==> src/rtl/tlc_param_controller_pkg.sv <==
// Shared state codes, lamp encodings and lamp decode
// for the parametrised two-road traffic-light controller.
package tlc_param_controller_pkg;

  localparam logic [2:0] S_HG  = 3'd0;
  localparam logic [2:0] S_HY  = 3'd1;
  localparam logic [2:0] S_AR1 = 3'd2;
  localparam logic [2:0] S_LG  = 3'd3;
  localparam logic [2:0] S_LY  = 3'd4;
  localparam logic [2:0] S_AR2 = 3'd5;

  localparam logic [2:0] LAMP_R = 3'b100;
  localparam logic [2:0] LAMP_Y = 3'b010;
  localparam logic [2:0] LAMP_G = 3'b001;

  typedef struct packed {
    logic [2:0] h;
    logic [2:0] l;
  } lamps_t;

  // Illegal codes show highway green so lamps stay one-hot
  function automatic lamps_t lamp_decode(input logic [2:0] st);
    lamps_t lp;
    lp.h = LAMP_G;
    lp.l = LAMP_R;
    case (st)
      S_HY: begin
        lp.h = LAMP_Y;
        lp.l = LAMP_R;
      end
      S_AR1, S_AR2: begin
        lp.h = LAMP_R;
        lp.l = LAMP_R;
      end
      S_LG: begin
        lp.h = LAMP_R;
        lp.l = LAMP_G;
      end
      S_LY: begin
        lp.h = LAMP_R;
        lp.l = LAMP_Y;
      end
      default: begin
        lp.h = LAMP_G;
        lp.l = LAMP_R;
      end
    endcase
    return lp;
  endfunction

endpackage

==> src/rtl/tlc_sync2.sv <==
// Two-flop synchronizer with active-low async reset.
// Used for the local-road sensor when TLC_SENSOR_SYNC_EN is defined.
module tlc_sync2 #(
  parameter int W = 1
) (
  input  logic         i_clk,
  input  logic         i_rst_n,
  input  logic [W-1:0] i_d,
  output logic [W-1:0] o_q
);

  logic [W-1:0] r_meta;
  logic [W-1:0] r_sync;

  always_ff @(posedge i_clk or negedge i_rst_n) begin
    if (!i_rst_n) begin
      r_meta <= '0;
      r_sync <= '0;
    end else begin
      r_meta <= i_d;
      r_sync <= r_meta;
    end
  end

  assign o_q = r_sync;

endmodule

==> src/rtl/tlc_param_controller.sv <==
// Two-road traffic-light FSM with min/max greens and all-red clearance.
// TLC_SENSOR_SYNC_EN adds a 2-flop sensor synchronizer.
module tlc_param_controller
  import tlc_param_controller_pkg::*;
#(
  parameter int CNT_W       = 8,
  parameter int GREEN_MIN_H = 8,
  parameter int GREEN_MIN_L = 4,
  parameter int GREEN_MAX_L = 12,
  parameter int YELLOW_T    = 3,
  parameter int ALLRED_T    = 1
) (
  input  logic       CLK,
  input  logic       RST,
  input  logic       SENSOR,
  output logic [2:0] H,
  output logic [2:0] L,
  output logic [2:0] STATE
);

  localparam int T_MAX = (1 << CNT_W) - 1;

  localparam logic [CNT_W-1:0] C_GMH =
    CNT_W'(GREEN_MIN_H > 0 ? GREEN_MIN_H - 1 : 0);
  localparam logic [CNT_W-1:0] C_GML =
    CNT_W'(GREEN_MIN_L > 0 ? GREEN_MIN_L - 1 : 0);
  localparam logic [CNT_W-1:0] C_GXL =
    CNT_W'(GREEN_MAX_L > 0 ? GREEN_MAX_L - 1 : 0);
  localparam logic [CNT_W-1:0] C_YEL =
    CNT_W'(YELLOW_T > 0 ? YELLOW_T - 1 : 0);
  localparam logic [CNT_W-1:0] C_ARD =
    CNT_W'(ALLRED_T > 0 ? ALLRED_T - 1 : 0);
  localparam logic [CNT_W-1:0] C_ONE = CNT_W'(1);
  localparam logic [CNT_W-1:0] C_SAT = '1;

  if (GREEN_MIN_L > GREEN_MAX_L || ALLRED_T == 0 ||
      GREEN_MIN_H > T_MAX || GREEN_MIN_L > T_MAX ||
      GREEN_MAX_L > T_MAX || YELLOW_T > T_MAX ||
      ALLRED_T > T_MAX) begin : g_param_err
    $error("tlc_param_controller: invalid timing parameters");
  end

  logic             w_sens;
  logic [2:0]       r_state;
  logic [2:0]       w_next;
  logic [CNT_W-1:0] r_timer;
  lamps_t           w_lamps;

`ifdef TLC_SENSOR_SYNC_EN
  tlc_sync2 #(
    .W(1)
  ) u_sync (
    .i_clk  (CLK),
    .i_rst_n(RST),
    .i_d    (SENSOR),
    .o_q    (w_sens)
  );
`else
  assign w_sens = SENSOR;
`endif

  always_comb begin
    w_next = r_state;
    case (r_state)
      S_HG:
        if (r_timer >= C_GMH && w_sens)
          w_next = S_HY;
      S_HY:
        if (r_timer == C_YEL)
          w_next = S_AR1;
      S_AR1:
        if (r_timer == C_ARD)
          w_next = S_LG;
      S_LG:
        if ((r_timer >= C_GML && !w_sens) ||
            r_timer == C_GXL)
          w_next = S_LY;
      S_LY:
        if (r_timer == C_YEL)
          w_next = S_AR2;
      S_AR2:
        if (r_timer == C_ARD)
          w_next = S_HG;
      default:
        w_next = S_HG;
    endcase
  end

  // Timer restarts on every state change and saturates while HG waits
  always_ff @(posedge CLK or negedge RST) begin
    if (!RST) begin
      r_state <= S_HG;
      r_timer <= '0;
    end else begin
      r_state <= w_next;
      if (w_next != r_state)
        r_timer <= '0;
      else if (r_timer != C_SAT)
        r_timer <= r_timer + C_ONE;
    end
  end

  assign w_lamps = lamp_decode(r_state);
  assign H       = w_lamps.h;
  assign L       = w_lamps.l;
  assign STATE   = r_state;

endmodule

==> config.mk <==
export PLATFORM = ihp-sg13g2
export DESIGN_NAME = tlc_param_controller
export DESIGN_NICKNAME = d
export VERILOG_FILES = /design/src/rtl/tlc_param_controller_pkg.sv /design/src/rtl/tlc_sync2.sv /design/src/rtl/tlc_param_controller.sv
export SDC_FILE = /design/constraint.sdc
export NUM_CORES = 1
export LEC_CHECK = 0
export ABC_AREA = 1
export BUFFER_PORTS_ARGS = -buffer_cell sg13g2_buf_1
export CAP_MARGIN = 20
export CORE_AREA = 25 25 88 91
export CTS_CLUSTER_SIZE = 4
export DETAILED_ROUTE_END_ITERATION = 10
export DIE_AREA = 0 0 113 116
export PLACE_DENSITY = 0.48
export SYNTH_ARGS = -nofsm -noshare
export SYNTH_HDL_FRONTEND = slang
export SYNTH_HIERARCHICAL = 1
export SYNTH_SLANG_ARGS = --single-unit
==> constraint.sdc <==
create_clock -name CLK -period 3.7 [get_ports CLK]
set_clock_uncertainty 0.15 [all_clocks]
set_input_delay 0 -clock CLK [delete_from_list [all_inputs] [get_ports CLK]]
set_output_delay 0 -clock CLK [all_outputs]
set_load 0.05 [all_outputs]
==> qor.txt, run 1 <==
outcome = completed
max-fanout violation count = 0
unrepaired setup endpoints after global routing = no
antenna viol nets, final = 0
CTS Root Cell = buf_2
Most used DFF post-synth = dfrbpq_1
XOR/XNOR Fraction of Synth Area = 2.23%
Clock power frac = 8.8%
CP max-delay cell = o21ai_1
DRT iter0 DRCs = 27
Setup CP Type = flop to flop
vias per cell = 5.67
TAP cells = 0
grt total ovfl = 0
worst-path fanout max = 8
Final Wtd Congestion = 0.487
Yosys cell types = 21
startpoint types = flop
DRT Wirelength = 2340 um
Max Cap Viol = 0
grt Metal3 use = 4.34%
CP max stage delay = 0.33 ns
dominant cell type by area after synthesis = dfrbpq_1
Final Max Slew Viols = 0
final worst-path cycle share = 40.2%
Worst Tran Pin Value = 0.403 ns
fmax = 672 MHz
synth cell count leaders = nand2_1, inv_1, dfrbpq_1, nor2_1, nor3_1
share of total power in sequential cells = 44.7%
drt first pass iters = 4
Clock Path Buffers = 2
Comb power frac = 46.4%
# DRC = 0
Max VDD drop = 0.00258 V
largest family of logic cells by synthesized area = simple AND/OR/NAND/NOR gates
Switching Fraction = 42.6%
WP data required = 3.59 ns
CTS tree = done
final std cells w/o fill = 117
Syn Area/Cell = 13.0 um2
synthesized net count = 103
Compound-Gate Fraction of Synth Area = 4.61%
Die ar. = 13100 um2
CP Buf/Inv Count = 1
Core Region = 4010 um2
Post-CTS Hold Fix Bufs = 2
largest net degree at the start of global routing = 9
final worst slack = 2.21 ns
Die Span Y = 116 um
Metal4 usage = 0%
Yosys warning count = 3
multiplexer share of the synthesized area = 0%
crit-path most repeated cell = nand2_1
crit-path cells = nand2_2, inv_2, nand2_1, o21ai_1, nand2_1, nand2_1, nand2_2, o21ai_1, nor3_1
antenna cells = 0
Place WS = 2.23 ns
global route hottest layer = Metal2
Placed Cells = 111
worst hold path class = flop to flop
share of layout cells above drive strength 1 = 17.1%
area added between synthesis and finish = 11.0%
Worst Path Arrival = 1.37 ns
IO Pins = 12
Power Total = 480 uW
Core Rows = 17
hpwl dp = 1940 um
#FFs+latches synth = 11
most frequent cell after synthesis = nand2_1
P per Cell Area = 333 nW/um2
utilization after layout = 36.0%
Leakage Power = 165 nW
GRT Util Overall = 2.72%
Syn Inst Count = 100
Simple-Gate Fraction of Synth Area = 44.3%
clk sinks = 11
Resized Gates After CTS = 0
initial antenna violation count = 0
switching component of the power = 204 uW
top-area cell type share of the netlist area = 41.5%
largest cells by area after synthesis = dfrbpq_1, nand2_1, nor3_1, nor2_1, nand2_2
Final setup viols = 0
cts bufs inserted = 3
Initial Util = 32.4%
wire length per cell = 20.0 um
TNS Setup = 0 ns
Synth Cell Area = 1300 um2
CP Capture Type = flop
Clk Latency, worst-skew pair = 0.17 ns
layout net count = 121
routed via count = 663
setup bufs post-CTS = 0
GRT Metal2 Usage = 6.75%
H-tree levels = 1
first-pass GRT wire length = 4040 um
headroom to the max-slew limit = 83.9%
Int Pwr = 276 uW
clock transition at the registers of the reported paths = 0.07 ns
Port Buffers = 11
Top Family by Delay on Critical Path = simple AND/OR/NAND/NOR gates
clock period minus worst slack = 1.49 ns
Final Hold Vio Count = 0
DIE WIDTH = 113 um
post-synthesis sequential area ratio = 41.5%
vias in the first global route = 703
==> path summary, 6_finish.rpt <==
check / from / to / slack [ns] / cells after the start
setup / recovery: r_timer[0] / r_timer[6] / 2.21 / 9
hold / removal: r_timer[7] / r_timer[7] / 0.22 / 2
setup reg to reg: r_timer[0] / r_timer[6] / 2.21 / 9
hold reg to reg: r_timer[7] / r_timer[7] / 0.22 / 2
max in group asynchronous: RST / r_timer[2] / 2.83 / 3
min in group asynchronous: RST / r_timer[7] / 0.32 / 2
==> layer usage <==
layer,part of all wire [%],wire (um),vias up
Metal5,0,0,-
Metal4,0.13,3,0
Metal3,46,1080,2
Metal2,54,1250,303
Metal1,-,-,358
==> per-stage QoR <==
stage	area [um2]	hold WS (ns)
2_1_floorplan	1300	-0.0530
3_3_place_gp	1380	0.140
3_5_place_dp	1380	0.141
4_1_cts	1440	0.228
5_1_grt	1440	0.261
6_report	1440	0.216
==> cell families after synthesis <==
logic type      count (synthesis)
compound gates                  6
xor+xnor                        2
buf+inv                        16
flops                          11
simple gates                   65
==> state kept, by name (all words and copies together) (netlist names) <==
register,count
r_timer,8
STATE,3
==> power groups by stage <==
stage | sequential (mW) | combinational, mW | clock (mW)
floorplan | 0.232 | 0.160 | 0
global placement | 0.218 | 0.225 | 0
detailed placement | 0.218 | 0.225 | 0
CTS | 0.215 | 0.227 | 0.0431
global route | 0.217 | 0.246 | 0.0487
finish | 0.215 | 0.223 | 0.0424
==> tightest hold or removal path: cells and delay by family, from the launching register on <==
| family | cells | cell delay (ns) |
|---|---|---|
| and+or+nand+nor | 2 | 0.12 |
| DFF | 1 | 0.22 |
==> layout by cell type, fill, tap and decap left out, drive strengths merged <==
master	instances
nand2	24
inv	16
buf	15
nor2	15
dfrbpq	11
nor3	10
nand3	6
o21ai	4
nor2b	4
nor4	2
and2	2
xnor2	2
dlygate4sd3	2
a21oi	2
nand4	1
nand2b	1
==> layout make-up <==
class	instances	area [um2]
multi-input combinational	73	664
inverter	15	87.1
fill	267	2570
clock inverter	1	5.44
timing repair buffer	14	120
clock buffer	3	27.2
sequential	11	539
(Power assumes the default switching activity.)
==> inputs of run 2 (changes only) <==
PLACE_DENSITY = 0.5   (was 0.48)
clock period = 1.3 ns   (was 3.7 ns; I/O delays follow)
==> run 2 against run 1 <==
Compared with the run above:
- final cell count grew 19%
- clock power rose to 2.8 times the previous value
- setup slack worse by 2.2 ns
- the flow now finishes with violations (setup timing)
- die area unchanged
==> qor.txt, run 2 (synthesized netlist as in run 1, its figures left out) <==
CP Capture Type = flop (unchanged)
final worst-path cycle share = 103% (was 40.2%)
GRT Util Overall = 2.94% (was 2.72%)
WP data required = 1.19 ns (was 3.59 ns)
Leakage Power = 146 nW (was 165 nW)
drt first pass iters = 4 (unchanged)
commonest non-fill, non-tap cell in the layout = buf_1 (was nand2_1)
startpoint types = flop (unchanged)
fmax = 748 MHz (was 672 MHz)
first-pass GRT wire length = 4260 um (was 4040 um)
Worst Tran Pin Value = 0.249 ns (was 0.403 ns)
Final Max Slew Viols = 0 (unchanged)
max-fanout violation count = 0 (unchanged)
wire length per cell = 19.2 um (was 20.0 um)
TNS Setup = -0.185 ns (was 0 ns)
unrepaired setup endpoints after global routing = yes (was no)
Core Rows = 17 (unchanged)
final worst slack = -0.0365 ns (was 2.21 ns)
Worst Path Arrival = 1.23 ns (was 1.37 ns)
headroom to the max-slew limit = 90.1% (was 83.9%)
Biggest register = r_timer (unchanged)
layout net count = 143 (was 121)
Place WS = -0.0747 ns (was 2.23 ns)
Power Total = 1.59 mW (was 480 uW)
TAP cells = 0 (unchanged)
Final Wtd Congestion = 0.504 (was 0.487)
# DRC = 0 (unchanged)
vias in the first global route = 729 (was 703)
hpwl dp = 2170 um (was 1940 um)
Die ar. = 13100 um2 (unchanged)
Die Span Y = 116 um (unchanged)
CTS tree = done (unchanged)
Final Hold Vio Count = 0 (unchanged)
DRT Wirelength = 2670 um (was 2340 um)
clock transition at the registers of the reported paths = 0.06 ns (was 0.07 ns)
antenna cells = 0 (unchanged)
Clock Path Buffers = 2 (unchanged)
routed via count = 703 (was 663)
Max Cap Viol = 0 (unchanged)
Core Region = 4010 um2 (unchanged)
Clk Latency, worst-skew pair = 0.16 ns (was 0.17 ns)
largest net degree at the start of global routing = 9 (unchanged)
utilization after layout = 42.9% (was 36.0%)
share of layout cells above drive strength 1 = 31.7% (was 17.1%)
CTS Root Cell = buf_2 (unchanged)
H-tree levels = 1 (unchanged)
worst-path fanout max = 8 (unchanged)
grt total ovfl = 0 (unchanged)
Setup CP Type = flop to flop (unchanged)
clk sinks = 11 (unchanged)
DIE WIDTH = 113 um (unchanged)
clock period minus worst slack = 1.34 ns (was 1.49 ns)
failing checks = setup timing
initial antenna violation count = 0 (unchanged)
area added between synthesis and finish = 32.4% (was 11.0%)
Port Buffers = 11 (unchanged)
cts bufs inserted = 3 (unchanged)
outcome = finished, violations left (was completed)
Initial Util = 32.4% (unchanged)
P per Cell Area = 924 nW/um2 (was 333 nW/um2)
Final setup viols = 8 (was 0)
worst hold path class = input port to flop (was flop to flop)
DRT iter0 DRCs = 42 (was 27)
Max VDD drop = 0.00660 V (was 0.00258 V)
max FFs per register = 8 (unchanged)
antenna viol nets, final = 0 (unchanged)
vias per cell = 5.06 (was 5.67)
IO Pins = 12 (unchanged)
most frequent cells in the layout = buf_1, nand2_1, inv_1 (was nand2_1, inv_1, buf_1)
run 2: where the power goes:
part           internal (mW)  switching [mW]
sequential             0.568          0.0545
combinational          0.312           0.539
clock                 0.0484          0.0685
total                  0.928           0.661
run 2: final timing paths:
path | startpoint | to | slack (ns) | cells after the start
max in group asynchronous | RST | STATE[0] | 0.41 | 3
worst min-delay path | SENSOR | STATE[2] | 0.05 | 5
min in group asynchronous | RST | r_timer[4] | 0.27 | 2
worst max register to register | r_timer[0] | r_timer[3] | -0.04 | 11
worst min register to register | r_timer[2] | r_timer[2] | 0.27 | 3
worst max-delay path | r_timer[0] | r_timer[3] | -0.04 | 11
run 2: critical path: stages, from the launching register on:
cell,delay (ns)
dfrbpq_1,0.22
nor2_1,0.07
inv_1,0.05
nor4_1,0.14
buf_2,0.12
nor2_1,0.05
a21oi_2,0.08
nand2_2,0.07
nand2_2,0.04
nand2_2,0.05
buf_8,0.09
nor3_2,0.08
run 2: routing by layer:
metal | up-vias | GRT usage (%) | wire, um
Metal4 | 0 | 0 | 10
Metal5 | - | 0 | 0
Metal2 | 297 | 7.17 | 1460
Metal1 | 404 | - | -
Metal3 | 2 | 4.79 | 1200
run 2: what timing repair did:
action                                  4_1_cts  5_1_grt
setup buffers                                 6        1
endpoints found under the setup margin        8        8
hold endpoints to repair                      3        0
pin swaps                                     3        6
resized for setup                             8        6
hold buffers                                  1        0
run 2: layout make-up:
| type | instances | area (um2) |
|---|---|---|
| fillers | 277 | 2290 |
| multi-input cells | 73 | 744 |
| flip-flops and latches | 11 | 550 |
| repair buffers | 36 | 303 |
| inverters | 15 | 90.7 |
| clock buffers | 3 | 27.2 |
| clock inverters | 1 | 5.44 |
run 2: through the flow:
stage          instance area (um2)  hold slack, ns  instances
6_report                      1720          0.0453        139
5_1_grt                       1720          0.0759        139
4_1_cts                       1700          0.0174        138
3_5_place_dp                  1530          0.0792        127
3_3_place_gp                  1530          0.0846        127
2_1_floorplan                 1320         -0.0530        100
==> inputs of run 3 (changes only) <==
REMOVE_ABC_BUFFERS = 1   (was default)
==> run 3 against run 2 <==
Compared with the run above:
- the flow still finishes with violations (setup timing)
- critical path depth is 1 lower
- clock power hardly changed
- non-clock buffer count is 12 higher
- sequential cell count stayed put
- sequential share of layout area is 1.8 points lower
- first-iteration DRC count is 43% lower
- global-route usage is 0.094 points lower
- via count is 7.8% higher
- final cell count is 8.6% higher
- utilization is 2.4 points higher
- combinational power is 16% higher
- die area stayed put
- critical path type unchanged
==> qor.txt, run 3 (synthesized netlist as in run 1, its figures left out) <==
TNS Setup = -0.155 ns (was -0.185 ns)
Initial Util = 32.4% (unchanged)
worst-path fanout max = 4 (was 8)
layout net count = 155 (was 143)
final worst slack = -0.0299 ns (was -0.0365 ns)
Final Hold Vio Count = 0 (unchanged)
startpoint types = flop (unchanged)
Clk Latency, worst-skew pair = 0.16 ns (about the same)
wire length per cell = 18.0 um (was 19.2 um)
cell count of the worst reg-to-reg path = 10 (was 11)
Worst Path Arrival = 1.22 ns (was 1.23 ns)
antenna cells = 0 (unchanged)
max FFs per register = 8 (unchanged)
final std cells w/o fill = 151 (was 139)
final worst-path cycle share = 102% (was 103%)
# DRC = 0 (unchanged)
DRT Wirelength = 2710 um (was 2670 um)
Clock power frac = 6.8% (was 7.4%)
Power Total = 1.72 mW (was 1.59 mW)
clock period minus worst slack = 1.33 ns (was 1.34 ns)
WP data required = 1.19 ns (about the same)
switching component of the power = 695 uW (was 661 uW)
fin area = 1820 um2 (was 1720 um2)
multi-input logic area = 744 um2 (unchanged)
Switching Fraction = 40.5% (was 41.6%)
Placed Cells = 129 (was 127)
failing checks = setup timing (unchanged)
DIE WIDTH = 113 um (unchanged)
CTS Root Cell = buf_2 (unchanged)
Max Cap Viol = 0 (unchanged)
drt first pass iters = 4 (unchanged)
share of total power in sequential cells = 35.9% (was 39.1%)
flop-to-flop setup slack = -0.03 ns (was -0.04 ns)
FILL cells = 262 (was 277)
unrepaired setup endpoints after global routing = yes (unchanged)
FF+latch area = 548 um2 (was 550 um2)
hpwl dp = 2060 um (was 2170 um)
Biggest register = r_timer (unchanged)
worst hold path class = input port to flop (unchanged)
Final Max Slew Viols = 0 (unchanged)
vias per cell = 5.02 (was 5.06)
Final setup viols = 9 (was 8)
first-pass GRT wire length = 4290 um (was 4260 um)
crit-path cells = nor2_2, nand2_2, nor4_2, nor2_2, a21oi_2, nand2_2, nand2_2, nand2_2, buf_8, nor3_2 (was nor2_1, inv_1, nor4_1, buf_2, nor2_1, a21oi_2, nand2_2, nand2_2, nand2_2, buf_8, nor3_2)
Worst Hold Depth = 6 (was 5)
initial antenna violation count = 0 (unchanged)
cts bufs inserted = 3 (unchanged)
routed via count = 758 (was 703)
share of layout cells above drive strength 1 = 28.5% (was 31.7%)
vias in the first global route = 765 (was 729)
TAP cells = 0 (unchanged)
placed instance area = 1520 um2 (was 1530 um2)
clk sinks = 11 (unchanged)
Core Region = 4010 um2 (unchanged)
RR Startpoint = r_timer[4] (was r_timer[0])
Final Wtd Congestion = 0.490 (was 0.504)
Die ar. = 13100 um2 (unchanged)
antenna viol nets, final = 0 (unchanged)
most frequent cells in the layout = buf_1, nand2_1, inv_1 (unchanged)
H-tree levels = 1 (unchanged)
Max VDD drop = 0.0136 V (was 0.00660 V)
CP max stage delay = 0.20 ns (was 0.22 ns)
max-fanout violation count = 0 (unchanged)
Int Pwr = 1.02 mW (was 928 uW)
grt total ovfl = 0 (unchanged)
outcome = finished, violations left (unchanged)
Clock Path Buffers = 2 (unchanged)
Die Span Y = 116 um (unchanged)
CP max-delay cell = dfrbpq_2 (was dfrbpq_1)
Setup CP Type = flop to flop (unchanged)
IO Pins = 12 (unchanged)
commonest non-fill, non-tap cell in the layout = buf_1 (unchanged)
DRT iter0 DRCs = 24 (was 42)
CTS tree = done (unchanged)
crit-path most repeated cell = nand2_2 (unchanged)
P per Cell Area = 943 nW/um2 (was 924 nW/um2)
Worst Tran Pin Value = 0.224 ns (was 0.249 ns)
Core Rows = 17 (unchanged)
Worst Hold Launch = SENSOR (unchanged)
Comb power frac = 57.3% (was 53.5%)
headroom to the max-slew limit = 91.1% (was 90.1%)
clock transition at the registers of the reported paths = 0.07 ns (was 0.06 ns)
CP Capture Type = flop (unchanged)
WHS Endpoint = STATE[0] (was STATE[2])
area added between synthesis and finish = 39.9% (was 32.4%)
reg2reg end = r_timer[3] (unchanged)
Port Buffers = 11 (unchanged)
Leakage Power = 142 nW (was 146 nW)
largest net degree at the start of global routing = 9 (unchanged)
fmax = 752 MHz (was 748 MHz)
GRT Util Overall = 2.84% (was 2.94%)
-- run 3: layer usage --
layer   wire (um)  vias up  GRT usage, %
Metal5          0        -             0
Metal4         78        0             0
Metal3       1080       12          4.37
Metal2       1550      321          7.28
Metal1          -      425             -
-- run 3: power groups by stage --
| stage | sequential [mW] | clock (mW) | combinational, mW |
|---|---|---|---|
| 6_report | 0.615 | 0.117 | 0.983 |
| 5_1_grt | 0.622 | 0.134 | 1.07 |
| 4_1_cts | 0.612 | 0.125 | 0.882 |
| 3_5_place_dp | 0.616 | 0 | 0.703 |
| 3_3_place_gp | 0.616 | 0 | 0.699 |
| 2_1_floorplan | 0.661 | 0 | 0.444 |
-- run 3: metrics by stage --
stage               hold WS (ns)  utilization (%)  setup WS (ns)
global route               0.134             45.3         -0.156
global placement          0.0869             38.0        -0.0761
detailed placement        0.0892             38.0        -0.0934
floorplan                -0.0530                -         -0.569
CTS                       0.0480             44.0       -0.00275
finish                     0.117             45.3        -0.0299
-- run 3: cell type report --
cell class,instances,area share [%]
clock inverter,1,0.299
clock buffer,3,1.50
multi-input combinational,73,40.9
timing repair buffer,48,22.3
sequential,11,30.1
inverter,15,4.89
-- run 3: what timing repair did --
action	CTS	global route
gates resized for setup	11	10
hold buffers	1	0
setup buffers	16	2
endpoints found under the hold margin	3	0
pin swaps	9	5
cloned	0	0
setup endpoints to repair	8	10
-- run 3: critical path, delay by kind of cell, from the launching register on --
kind	cells	cell delay, ns
buf+inv	1	0.10
flops	1	0.20
simple gates	8	0.69
compound gates	1	0.09
-- run 3: how the worst max path moves through the flow --
| stage | from | to | slack, ns | cells past startpoint |
|---|---|---|---|---|
| floorplan | STATE[0] | r_timer[1] | -0.57 | 7 |
| global placement | r_timer[6] | r_timer[6] | -0.08 | 9 |
| detailed placement | r_timer[4] | r_timer[6] | -0.09 | 9 |
| CTS | r_timer[5] | r_timer[7] | -0.003 | 9 |
| global route | STATE[2] | r_timer[4] | -0.16 | 10 |
| finish | r_timer[4] | r_timer[3] | -0.03 | 10 |
